**src/rtl/spi_cmd_decoder_if.sv**
```systemverilog
// Byte-level link between the SPI byte receiver and the command decoder.
// The receiver side is the master; the decoder is the slave.
interface spi_cmd_decoder_if;
    logic       sel_active;
    logic       rx_valid;
    logic [7:0] rx_byte;
    logic [7:0] tx_byte;
    logic       tx_load;
    logic [3:0] gpio_out;
    logic       frame_err;

    modport master (
        output sel_active,
        output rx_valid,
        output rx_byte,
        input  tx_byte,
        input  tx_load,
        input  gpio_out,
        input  frame_err
    );

    modport slave (
        input  sel_active,
        input  rx_valid,
        input  rx_byte,
        output tx_byte,
        output tx_load,
        output gpio_out,
        output frame_err
    );
endinterface

```
**src/rtl/spi_cmd_decoder.sv**
```systemverilog
// Framed command parser and 4-entry register file behind the SPI byte receiver.
// First byte of a frame is the command; following bytes write or read registers
// with an auto-incrementing 2-bit address. reg3 is a read-only status byte.
module spi_cmd_decoder (
    input  logic               ico_clk,
    input  logic               rst,
    spi_cmd_decoder_if.slave   bus
);

    typedef enum logic [2:0] {
        StIdle,
        StCmd,
        StWrite,
        StRead,
        StDiscard
    } state_e;

    state_e     state_q, state_d;
    logic [1:0] addr_q, addr_d;
    logic [7:0] regs_q [3];
    logic [7:0] regs_d [3];
    logic [3:0] err_cnt_q, err_cnt_d;
    logic [3:0] frame_cnt_q, frame_cnt_d;
    logic       frame_err_q, frame_err_d;
    logic [7:0] tx_byte_q, tx_byte_d;
    logic       tx_load_q, tx_load_d;

    logic [1:0] rd_addr;
    logic [7:0] rd_data;
    logic       cmd_ok;

    assign cmd_ok = (bus.rx_byte[6:2] == 5'b00000);

    // Read address: the command byte supplies it directly, later bytes use the counter.
    always_comb begin
        rd_addr = (state_q == StCmd) ? bus.rx_byte[1:0] : addr_q;
        case (rd_addr)
            2'd0:    rd_data = regs_q[0];
            2'd1:    rd_data = regs_q[1];
            2'd2:    rd_data = regs_q[2];
            default: rd_data = {err_cnt_q, frame_cnt_q};
        endcase
    end

    // Next-state, register file and reply byte.
    always_comb begin
        state_d     = state_q;
        addr_d      = addr_q;
        regs_d      = regs_q;
        err_cnt_d   = err_cnt_q;
        frame_cnt_d = frame_cnt_q;
        frame_err_d = frame_err_q;
        tx_byte_d   = tx_byte_q;
        tx_load_d   = 1'b0;

        if (state_q != StIdle && !bus.sel_active) begin
            // Frame ended; any byte arriving now is dropped.
            state_d = StIdle;
            if (state_q != StCmd) begin
                frame_cnt_d = frame_cnt_q + 4'd1;
            end
        end else begin
            case (state_q)
                StIdle: begin
                    if (bus.sel_active) begin
                        state_d = StCmd;
                    end
                end
                StCmd: begin
                    if (bus.rx_valid) begin
                        // Every accepted byte gets a reply so the receiver never
                        // shifts out stale data.
                        tx_load_d = 1'b1;
                        if (!cmd_ok) begin
                            state_d     = StDiscard;
                            tx_byte_d   = 8'hEE;
                            frame_err_d = 1'b1;
                            if (err_cnt_q != 4'hF) begin
                                err_cnt_d = err_cnt_q + 4'd1;
                            end
                        end else if (bus.rx_byte[7]) begin
                            state_d   = StWrite;
                            addr_d    = bus.rx_byte[1:0];
                            tx_byte_d = 8'h00;
                        end else begin
                            state_d   = StRead;
                            tx_byte_d = rd_data;
                            addr_d    = bus.rx_byte[1:0] + 2'd1;
                        end
                    end
                end
                StWrite: begin
                    if (bus.rx_valid) begin
                        case (addr_q)
                            2'd0:    regs_d[0] = bus.rx_byte;
                            2'd1:    regs_d[1] = bus.rx_byte;
                            2'd2:    regs_d[2] = bus.rx_byte;
                            default: ;  // status register is read-only
                        endcase
                        addr_d    = addr_q + 2'd1;
                        tx_byte_d = 8'h00;
                        tx_load_d = 1'b1;
                    end
                end
                StRead: begin
                    if (bus.rx_valid) begin
                        tx_byte_d = rd_data;
                        tx_load_d = 1'b1;
                        addr_d    = addr_q + 2'd1;
                    end
                end
                StDiscard: begin
                    if (bus.rx_valid) begin
                        tx_byte_d = 8'hEE;
                        tx_load_d = 1'b1;
                    end
                end
                default: state_d = StIdle;
            endcase
        end
    end

    // State and register update with synchronous reset.
    always_ff @(posedge ico_clk) begin
        if (rst) begin
            state_q     <= StIdle;
            addr_q      <= 2'd0;
            regs_q[0]   <= 8'h00;
            regs_q[1]   <= 8'h00;
            regs_q[2]   <= 8'h00;
            err_cnt_q   <= 4'd0;
            frame_cnt_q <= 4'd0;
            frame_err_q <= 1'b0;
            tx_byte_q   <= 8'h00;
            tx_load_q   <= 1'b0;
        end else begin
            state_q     <= state_d;
            addr_q      <= addr_d;
            regs_q      <= regs_d;
            err_cnt_q   <= err_cnt_d;
            frame_cnt_q <= frame_cnt_d;
            frame_err_q <= frame_err_d;
            tx_byte_q   <= tx_byte_d;
            tx_load_q   <= tx_load_d;
        end
    end

    assign bus.tx_byte   = tx_byte_q;
    assign bus.tx_load   = tx_load_q;
    assign bus.gpio_out  = regs_q[0][3:0];
    assign bus.frame_err = frame_err_q;

endmodule

```
**src/flat_wrapper.sv**
```systemverilog
// flat-port wrapper written by rule: the top's interface ports become plain ports
module spi_cmd_decoder_flat 
  (ico_clk, rst, bus_sel_active, bus_rx_valid, bus_rx_byte, bus_tx_byte, bus_tx_load, bus_gpio_out, bus_frame_err);
  spi_cmd_decoder_if bus_i ();
  input  logic ico_clk;
  input  logic rst;
  input wire logic [$bits(bus_i.sel_active)-1:0] bus_sel_active;
  input wire logic [$bits(bus_i.rx_valid)-1:0] bus_rx_valid;
  input wire logic [$bits(bus_i.rx_byte)-1:0] bus_rx_byte;
  output wire logic [$bits(bus_i.tx_byte)-1:0] bus_tx_byte;
  output wire logic [$bits(bus_i.tx_load)-1:0] bus_tx_load;
  output wire logic [$bits(bus_i.gpio_out)-1:0] bus_gpio_out;
  output wire logic [$bits(bus_i.frame_err)-1:0] bus_frame_err;
  assign bus_i.sel_active = bus_sel_active;
  assign bus_i.rx_valid = bus_rx_valid;
  assign bus_i.rx_byte = bus_rx_byte;
  assign bus_tx_byte = bus_i.tx_byte;
  assign bus_tx_load = bus_i.tx_load;
  assign bus_gpio_out = bus_i.gpio_out;
  assign bus_frame_err = bus_i.frame_err;
  spi_cmd_decoder u_core (.ico_clk(ico_clk), .rst(rst), .bus(bus_i));
endmodule
```
**config.mk**
```make
export PLATFORM = ihp-sg13g2
export DESIGN_NAME = spi_cmd_decoder_flat
export DESIGN_NICKNAME = d
export VERILOG_FILES = /design/src/rtl/spi_cmd_decoder_if.sv /design/src/rtl/spi_cmd_decoder.sv /design/src/flat_wrapper.sv
export SDC_FILE = /design/constraint.sdc
export NUM_CORES = 1
export LEC_CHECK = 0
export BUFFER_PORTS_ARGS = -buffer_cell sg13g2_buf_2
export CAP_MARGIN = 20
export CELL_PAD_IN_SITES_DETAIL_PLACEMENT = 1
export CELL_PAD_IN_SITES_GLOBAL_PLACEMENT = 1
export CORE_MARGIN = 22
export CORE_UTILIZATION = 40
export CTS_BUF_LIST = sg13g2_buf_16
export DETAILED_ROUTE_END_ITERATION = 7
export HOLD_SLACK_MARGIN = 0.1
export PLACE_DENSITY_LB_ADDON = 0.08
export SLEW_MARGIN = 20
export SYNTH_ARGS = -nofsm -noshare
export SYNTH_HDL_FRONTEND = slang
export SYNTH_SLANG_ARGS = --single-unit
```
**constraint.sdc**
```tcl
create_clock -name ico_clk -period 2.24 [get_ports ico_clk]
set_clock_uncertainty 0.2 [all_clocks]
set_input_delay 0.112 -clock ico_clk [delete_from_list [all_inputs] [get_ports ico_clk]]
set_output_delay 0.112 -clock ico_clk [all_outputs]
set_load 0.01 [all_outputs]
```
==> results by group, run 1 <==
Power and ir drop
  – Net switching share of the total power: 0.1510
  – Part of the power in combinational logic: 0.042
  – Internal power contribution: 1.770 mW
  – Static Leakage: 349.8 nW
  – Largest vdd supply drop: 3.098 mV
  – Switching component of the power: 0.3149 mW
  – Reg power frac: 0.552
  – Power per Cell Area: 370.1 nW/µm²
  – Part of the total power dissipated in the clock network: 0.406

Detailed routing
  – Number of vias in the routed layout: 2004
  – Average detailed-routed wire length per instance: 24.83 µm
  – Number of routed nets with antenna violations: 0
  – Aggregate routed wire length: 8964 µm
  – Count of routing violations after the opening detailed-route iteration: 82
  – Detailed-route DRC error count: 0
  – Router iterations before antenna repair: 5
  – Via density per instance: 5.551

Yosys
  – Sequential element share of the synthesized area: 0.5032
  – Synthesis warning total: 1
  – Synthesized area: 4576 µm²
  – Post-synthesis share of cell area spent on xor and xnor gates: 0.02221
  – Number of distinct standard cells referenced by the synthesized netlist: 33
  – Post-synthesis simple-gate area fraction: 0.2197
  – Dominant combinational cell family by area after synthesis: simple AND/OR/NAND/NOR gates
  – Post-synthesis sequential element count: 47
  – Mean Syn Cell Area: 16.89 µm²
  – Multiplexer share of the synthesized area: 0.08089
  – Mapped Cells: 271
  – Share of the synthesized area in compound gates (AO/OA/AOI/OAI): 0.1134

Die
  – Initial core utilization: 0.4057
  – Die extent in y: 151.0 µm
  – Die outline width: 151.0 µm
  – Tap cell instance count: 0
  – Number of top-level design ports: 26
  – Number of rows in the core area: 28
  – Core box area: 11280 µm²
  – Die Footprint: 22790 µm²

Critical path
  – Critical path origin: bus_rx_byte[4]
  – Critical-path cell list: dlygate4sd3_1 > buf_2 > nor4_1 > nand3b_1 > a21o_1 > buf_1 > nor3_1 > a22oi_1 > inv_1
  – Required @ worst endpoint: 2.09 ns
  – Worst-path maximum fanout: 8
  – CP Capture Type: flip-flop
  – Crit path arrival time: 1.71 ns
  – Kind of critical path: input pin to flip-flop
  – Worst path max stage delay: 0.36 ns
  – Reg-to-reg critical path startpoint: u_core.state_q[1]
  – CP Launch Type: input pin
  – Worst-path cell with the longest stage delay: sg13g2_dlygate4sd3_1

STA
  – Worst slew margin relative to its limit: 0.8725
  – Transition time at the pin with the least slew margin: 0.3198 ns
  – TNS Setup: 0 ns
  – Max-fanout violation count: 0
  – Total count of max-transition violations in the final report: 0
  – Fraction of the cycle the final worst path needs: 0.8300
  – Fmax: 537.8 MHz
  – Hold slack final: 0.09908 ns
  – Unrepaired setup endpoints after global routing: no
  – Endpoints failing setup: 0
  – Period minus WS final: 1.859 ns
  – Number of hold violations in the final report: 0

Global routing
  – Pin count of the biggest net entering global routing: 9
  – Via count of the first global-routing pass: 2253
  – Wire length of the first global-routing pass: 14530 µm
  – Remaining global-route overflow: 0
  – Initial antenna violation count: 0
  – Total global-route track usage: 0.05770

Clock network
  – Number of clock sinks seen by CTS: 47
  – Clock latency on the worst-skew pair: 0.16 ns
  – Root buffer cell: sg13g2_buf_16
  – TritonCTS clock tree: built
  – Reg clk slew, reported paths: 0.02 ns
  – Total number of H-tree levels: 3
  – Number of instances resized during post-cts repair: 0
  – CTS Hold Buffers Added: 13
  – Number of buffers created by CTS: 9
  – Number of setup buffers added after CTS: 0
  – Maximum buffer depth of the clock tree: 2

Worst hold path
  – Worst Hold Launch: u_core.regs_q[5]
  – Class of the tightest hold or removal check: flip-flop to flip-flop

Layout
  – Most common library cell in the layout ignoring fill and taps: sg13g2_nand2_1
  – Number of nets in the final layout: 374
  – Share of post-route cells with drive strength above 1: 0.1413
  – Most frequent cells in the layout: sg13g2_nand2_1, sg13g2_dfrbpq_1, sg13g2_tiehi
  – Post-Route Utilization: 0.4995
  – Area added between synthesis and finish: 23.12%
  – Antenna cells: 0

Placement
  – Final RePlAce weighted congestion: 0.4796
  – HPWL after detailed placement: 6849 µm
  – Number of buffer cells added on primary ports: 25

Status
  – Run status: completed

Flow run
  – Number of maximum-capacitance violations: 0
power by group through the flow:
stage          sequential, mW  combinational, mW  clock (mW)
2_1_floorplan            1.16             0.0509           0
3_3_place_gp             1.16             0.0736           0
3_5_place_dp             1.16             0.0742           0
4_1_cts                  1.15             0.0877       0.864
5_1_grt                  1.15             0.0987       0.890
6_report                 1.15             0.0876       0.847
metal layers:
metal   wire [µm]  track usage  vias to the layer above  part of all wire
Metal5         14            0                        -            0.0016
Metal2       4693       0.1408                      903              0.52
Metal1          -            -                     1089                 -
Metal4         50            0                        2            0.0056
Metal3       4205      0.09536                       10              0.47
worst max-delay path: cells and delay by family:
family | cells | cell delay (ns)
simple gates | 3 | 0.68
buf+inv | 4 | 0.65
compound gates | 2 | 0.27
metrics by stage:
step,cell area (µm²),worst slack [ns],cells,power [mW]
3_3_place_gp,5008,0.5062,338,1.233
6_report,5634,0.3807,361,2.085
2_1_floorplan,4910,0.7388,317,1.211
5_1_grt,5634,0.2770,361,2.140
4_1_cts,5634,0.4293,361,2.103
3_5_place_dp,5008,0.4741,338,1.234
cell usage after synthesis, drive strengths merged:
cell type,instances,area share
mux2,15,0.064
or2,1,0.0020
buf,16,0.047
a22oi,3,0.0071
mux4,2,0.017
nor2,24,0.039
a21oi,32,0.063
inv,10,0.012
o21ai,9,0.018
nand3b,1,0.0028
a221oi,7,0.022
and4,1,0.0032
nand2b,18,0.037
nand2,49,0.078
nor4,1,0.0024
nand3,4,0.0079
xnor2,5,0.016
a21o,1,0.0028
nand4,1,0.0024
dfrbpq,47,0.50
xor2,2,0.0063
and2,2,0.0040
nor3,15,0.033
tiehi,1,0.0016
nor2b,4,0.0087
layout make-up:
type	instances	area [µm²]
Fill cell	768	5645
Timing Repair Buffer	50	526.2
Inverter	10	54.43
Sequential cell	47	2302
Clock buffer	9	408.2
Tie cell	47	341.1
Multi-Input combinational cell	197	1996
Clock inverter	1	5.443
kinds of logic after synthesis:
logic type	Yosys count
muxes	17
buffers and inverters	26
DFF	47
and+or+nand+nor	121
AOI/OAI and AO/OA	52
other	1
xor gates and xnor gates	7
flip-flops by register name, summed over array words and instances (netlist names):
name,flops
u_core.regs_q,20
u_core.bus.tx_byte,8
u_core.bus.gpio_out,4
u_core.err_cnt_q,4
u_core.frame_cnt_q,4
u_core.state_q,3
u_core.addr_q,2
u_core.bus.frame_err,1
u_core.bus.tx_load,1
final timing paths:
path | end | slack (ns) | cells after the start
min reg2reg | u_core.regs_q[5] | 0.1 | 2
min | u_core.regs_q[5] | 0.1 | 2
max reg2reg | u_core.bus.tx_byte[2] | 0.46 | 7
max | u_core.bus.tx_byte[0] | 0.38 | 9
Power figures use the tool's default switching activity.
==> run 2: changes to the inputs <==
==> constraint.sdc (replaced) <==
create_clock -name ico_clk -period 1.9 [get_ports ico_clk]
set_clock_uncertainty 0.2 [all_clocks]
set_input_delay 0.095 -clock ico_clk [delete_from_list [all_inputs] [get_ports ico_clk]]
set_output_delay 0.095 -clock ico_clk [all_outputs]
set_load 0.01 [all_outputs]
==> results by group, run 2 (synthesis results as in run 1) <==
Die
  – Initial core utilization: 0.4057
  – Die outline width: 151.0 µm
  – Die Footprint: 22790 µm²
  – Die extent in y: 151.0 µm
  – Number of rows in the core area: 28
  – Core box area: 11280 µm²
  – Tap cell instance count: 0
  – Number of top-level design ports: 26

Clock network
  – Maximum buffer depth of the clock tree: 2
  – Root buffer cell: sg13g2_buf_16
  – Reg clk slew, reported paths: 0.02 ns
  – Clock latency on the worst-skew pair: 0.16 ns
  – Number of clock sinks seen by CTS: 47
  – TritonCTS clock tree: built
  – Total number of H-tree levels: 3
  – Number of setup buffers added after CTS: 0
  – Number of buffers created by CTS: 9

Worst hold path
  – Worst Hold Launch: u_core.bus.tx_byte[0]
  – Class of the tightest hold or removal check: flip-flop to flip-flop

Global routing
  – Wire length of the first global-routing pass: 13930 µm
  – Total global-route track usage: 0.05626
  – Via count of the first global-routing pass: 2151
  – Metal3 Use GR: 0.08920
  – Remaining global-route overflow: 0
  – GR Layer Usage Metal2: 0.1423
  – GR Layer Usage Metal4: 0
  – Pin count of the biggest net entering global routing: 9
  – Top Usage Layer GRT: Metal2
  – Initial antenna violation count: 0

Detailed routing
  – Routed wl Metal4: 8 µm
  – Count of routing violations after the opening detailed-route iteration: 78
  – Router iterations before antenna repair: 3
  – Number of routed nets with antenna violations: 0
  – Detailed-route DRC error count: 0
  – Aggregate routed wire length: 8759 µm
  – Average detailed-routed wire length per instance: 24.26 µm
  – Via density per instance: 5.454
  – Wl on Metal2: 4630 µm
  – Metal3 wire length: 4120 µm
  – Number of vias in the routed layout: 1969

Placement
  – Placement-stage worst setup slack: 0.2026 ns
  – Number of buffer cells added on primary ports: 25
  – HPWL after detailed placement: 6727 µm
  – Final RePlAce weighted congestion: 0.4815
  – Area of placed instances: 5010 µm²

Status
  – Run status: completed

Critical path
  – CP Launch Type: input pin
  – Worst-path maximum fanout: 4
  – Crit path arrival time: 1.57 ns
  – CP Capture Type: flip-flop
  – Reg-to-reg critical path startpoint: u_core.state_q[1]
  – Required @ worst endpoint: 1.74 ns
  – Kind of critical path: input pin to flip-flop
  – Critical path origin: bus_rx_byte[3]

Layout
  – Antenna cells: 0
  – Multi-input combinational cell area: 2007 µm²
  – Share of post-route cells with drive strength above 1: 0.1468
  – Area added between synthesis and finish: 23.39%
  – Design Area, Final: 5646 µm²
  – Max FFs per register: 20
  – Most frequent cells in the layout: sg13g2_nand2_1, sg13g2_dfrbpq_1, sg13g2_tiehi
  – Most flops, register: u_core.regs_q
  – Most common library cell in the layout ignoring fill and taps: sg13g2_nand2_1
  – Number of nets in the final layout: 374
  – Sequential cell area: 2302 µm²
  – Fill cells: 764

STA
  – Fmax: 577.2 MHz
  – Setup WS post-layout: 0.1676 ns
  – Hold slack final: 0.09724 ns
  – Worst slew margin relative to its limit: 0.8661
  – Period minus WS final: 1.732 ns
  – Total count of max-transition violations in the final report: 0
  – TNS Setup: 0 ns
  – Transition time at the pin with the least slew margin: 0.3358 ns
  – Fraction of the cycle the final worst path needs: 0.9118
  – Number of hold violations in the final report: 0
  – Unrepaired setup endpoints after global routing: no
  – Endpoints failing setup: 0
  – Max-fanout violation count: 0

Power and ir drop
  – Static Leakage: 350.0 nW
  – Power per Cell Area: 434.2 nW/µm²
  – Largest vdd supply drop: 4.437 mV

Flow run
  – Number of maximum-capacitance violations: 0
-- run 2: layout make-up --
cell class,instances,area share
timing repair buffer,50,0.09351
multi-input combinational,197,0.3554
clock buffer,9,0.07230
tie,47,0.06041
sequential,47,0.4078
clock inverter,1,0.0009640
inverter,10,0.009640
-- run 2: routing by layer --
metal / vias up / part of all wire
Metal5: - / 0
Metal4: 0 / 0.00091
Metal3: 2 / 0.47
Metal2: 878 / 0.53
Metal1: 1089 / -
-- run 2: critical path, stage by stage --
cell,delay [ns]
sg13g2_dlygate4sd3_1,0.36
sg13g2_buf_2,0.10
sg13g2_nor4_2,0.23
sg13g2_nor2b_1,0.22
sg13g2_inv_1,0.06
sg13g2_a22oi_1,0.09
sg13g2_nor3_1,0.05
sg13g2_dlygate4sd3_1,0.37
-- run 2: per-stage QoR --
step                std cells    util  power [mW]
floorplan                 317       -       1.427
CTS                       361  0.4997       2.469
detailed placement        338  0.4442       1.456
global placement          338  0.4442       1.455
finish                    361  0.5006       2.452
global route              361  0.5006       2.516
-- run 2: repair_timing --
item | CTS | global route
hold buffers | 13 | 0
hold endpoints to repair | 39 | 0
resized for setup | 0 | 1
endpoints found under the setup margin | 0 | 6
-- run 2: where the power goes --
group,switching (mW),total [mW],internal (mW)
sequential,0.00414,1.36,1.35
clock,0.301,0.990,0.689
combinational,0.0592,0.105,0.0453
total,0.364,2.45,2.09
-- run 2: final timing paths --
kind	end	slack, ns	cells after the start
worst min-delay path	u_core.bus.tx_byte[0]	0.1	2
worst min register to register	u_core.bus.tx_byte[0]	0.1	2
worst max register to register	u_core.bus.tx_byte[5]	0.19	7
worst max-delay path	u_core.state_q[2]	0.17	8
==> run 3: changes to the inputs <==
--- a/config.mk
+++ b/config.mk
@@ -15,6 +15,7 @@
 export DETAILED_ROUTE_END_ITERATION = 7
 export HOLD_SLACK_MARGIN = 0.1
 export PLACE_DENSITY_LB_ADDON = 0.08
+export RECOVER_POWER = 25
 export SLEW_MARGIN = 20
 export SYNTH_ARGS = -nofsm -noshare
 export SYNTH_HDL_FRONTEND = slang
==> constraint.sdc (replaced) <==
create_clock -name ico_clk -period 1.9 [get_ports ico_clk]
set_clock_uncertainty 0.2 [all_clocks]
set_input_delay 0.095 -clock ico_clk [delete_from_list [all_inputs] [get_ports ico_clk]]
set_output_delay 0.095 -clock ico_clk [all_outputs]
set_load 0.005 [all_outputs]
==> results by group, run 3 (synthesis results as in run 1) <==
Placement
  – Placed insts: 338
  – HPWL after detailed placement: 6727 µm
  – Number of buffer cells added on primary ports: 25
  – Area of placed instances: 5010 µm²
  – Final RePlAce weighted congestion: 0.4815

Power and ir drop
  – Power per Cell Area: 435.7 nW/µm²
  – Reg power frac: 0.554
  – Largest vdd supply drop: 4.433 mV
  – Part of the total power dissipated in the clock network: 0.404
  – Internal power contribution: 2.086 mW
  – Sum of internal, switching and leakage power: 2.449 mW
  – Part of the power in combinational logic: 0.042
  – Switching component of the power: 0.3631 mW
  – Static Leakage: 349.5 nW
  – Net switching share of the total power: 0.1482

Layout
  – Number of nets in the final layout: 374
  – Max FFs per register: 20
  – Most common library cell in the layout ignoring fill and taps: sg13g2_nand2_1
  – Share of post-route cells with drive strength above 1: 0.1080
  – Fill cells: 764
  – Most flops, register: u_core.regs_q
  – Design Area, Final: 5621 µm²
  – Antenna cells: 0
  – Non-filler instance count after layout: 361
  – Sequential cell area: 2302 µm²
  – Multi-input combinational cell area: 2007 µm²
  – Most frequent cells in the layout: sg13g2_nand2_1, sg13g2_dfrbpq_1, sg13g2_tiehi
  – Area added between synthesis and finish: 22.84%

Detailed routing
  – Via density per instance: 5.471
  – Detailed-route DRC error count: 0
  – Number of vias in the routed layout: 1975
  – Aggregate routed wire length: 8746 µm
  – Average detailed-routed wire length per instance: 24.23 µm
  – Count of routing violations after the opening detailed-route iteration: 78
  – Number of routed nets with antenna violations: 0
  – Router iterations before antenna repair: 3

Global routing
  – Total global-route track usage: 0.05626
  – Wire length of the first global-routing pass: 13930 µm
  – Via count of the first global-routing pass: 2151
  – Initial antenna violation count: 0
  – Remaining global-route overflow: 0
  – Pin count of the biggest net entering global routing: 9

Die
  – Number of top-level design ports: 26
  – Die extent in y: 151.0 µm
  – Initial core utilization: 0.4057
  – Tap cell instance count: 0
  – Core box area: 11280 µm²
  – Die Footprint: 22790 µm²
  – Die outline width: 151.0 µm
  – Number of rows in the core area: 28

Clock network
  – Number of setup buffers added after CTS: 0
  – Root buffer cell: sg13g2_buf_16
  – Maximum buffer depth of the clock tree: 2
  – Number of buffers created by CTS: 9
  – TritonCTS clock tree: built
  – Reg clk slew, reported paths: 0.02 ns
  – Total number of H-tree levels: 3
  – Number of clock sinks seen by CTS: 47
  – Clock latency on the worst-skew pair: 0.16 ns

Critical path
  – Worst path max stage delay: 0.37 ns
  – Worst-case reg-to-reg path depth: 7
  – CP Launch Type: input pin
  – Worst-path maximum fanout: 4
  – Crit path arrival time: 1.57 ns
  – Required @ worst endpoint: 1.74 ns
  – Kind of critical path: input pin to flip-flop
  – Cell with the most instances on the worst path: sg13g2_dlygate4sd3_1
  – CP Capture Type: flip-flop
  – Critical-path cell list: dlygate4sd3_1 > buf_2 > nor4_2 > nor2b_1 > inv_1 > a22oi_1 > nor3_1 > dlygate4sd3_1
  – Worst-path cell with the longest stage delay: sg13g2_dlygate4sd3_1

STA
  – Endpoints failing setup: 0
  – Hold slack final: 0.09655 ns
  – Max-fanout violation count: 0
  – Number of hold violations in the final report: 0
  – Unrepaired setup endpoints after global routing: no
  – Fmax: 577.2 MHz
  – Worst slew margin relative to its limit: 0.8661
  – TNS Setup: 0 ns
  – Period minus WS final: 1.732 ns
  – Fraction of the cycle the final worst path needs: 0.9118
  – Transition time at the pin with the least slew margin: 0.3358 ns
  – Total count of max-transition violations in the final report: 0

Worst hold path
  – Instance count along the most critical hold path: 2
  – Class of the tightest hold or removal check: flip-flop to flip-flop

Flow run
  – Number of maximum-capacitance violations: 0

Status
  – Run status: completed
==> run 3: per-layer routing <==
metal	GRT usage	up-vias	routed length [µm]
Metal2	0.1423	885	4627
Metal5	0	-	0
Metal4	0	0	8
Metal1	-	1088	-
Metal3	0.08920	2	4110
==> run 3: metrics by stage <==
step,util,worst slack [ns]
3_5_place_dp,0.4442,0.2026
2_1_floorplan,-,0.3988
6_report,0.4984,0.1676
4_1_cts,0.4997,0.04371
5_1_grt,0.4984,0.01810
3_3_place_gp,0.4442,0.2614
==> run 3: critical path, delay by kind of cell <==
family          cells  cell delay (ns)
buf+inv             4             0.89
simple gates        3             0.49
compound gates      1             0.09
==> run 3: worst paths after layout <==
kind	start	end	slack, ns
worst max-delay path	bus_rx_byte[4]	u_core.state_q[2]	0.17
worst min-delay path	u_core.bus.tx_byte[0]	u_core.bus.tx_byte[0]	0.1
worst max register to register	u_core.state_q[1]	u_core.bus.tx_byte[5]	0.18
worst min register to register	u_core.bus.tx_byte[0]	u_core.bus.tx_byte[0]	0.1
==> run 3: what timing repair did <==
item | in CTS | in global routing
endpoints found under the setup margin | 0 | 6
hold buffers | 13 | 0
hold endpoints to repair | 39 | 0
resized for setup | 0 | 1
==> run 3: layout make-up <==
cell class / count / area share
Sequential cell: 47 / 0.4096
Clock buffer: 9 / 0.07263
Multi-Input combinational cell: 197 / 0.3570
Clock inverter: 1 / 0.0009684
Inverter: 10 / 0.009684
Timing Repair Buffer: 50 / 0.08941
Tie cell: 47 / 0.06068
==> run 3: power groups by stage <==
| stage | combinational (mW) | sequential (mW) | clock [mW] |
|---|---|---|---|
| finish | 0.102 | 1.36 | 0.990 |
| global route | 0.115 | 1.36 | 1.04 |
| CTS | 0.103 | 1.36 | 1.01 |
| detailed placement | 0.0875 | 1.37 | 0 |
| global placement | 0.0872 | 1.37 | 0 |
| floorplan | 0.0600 | 1.37 | 0 |
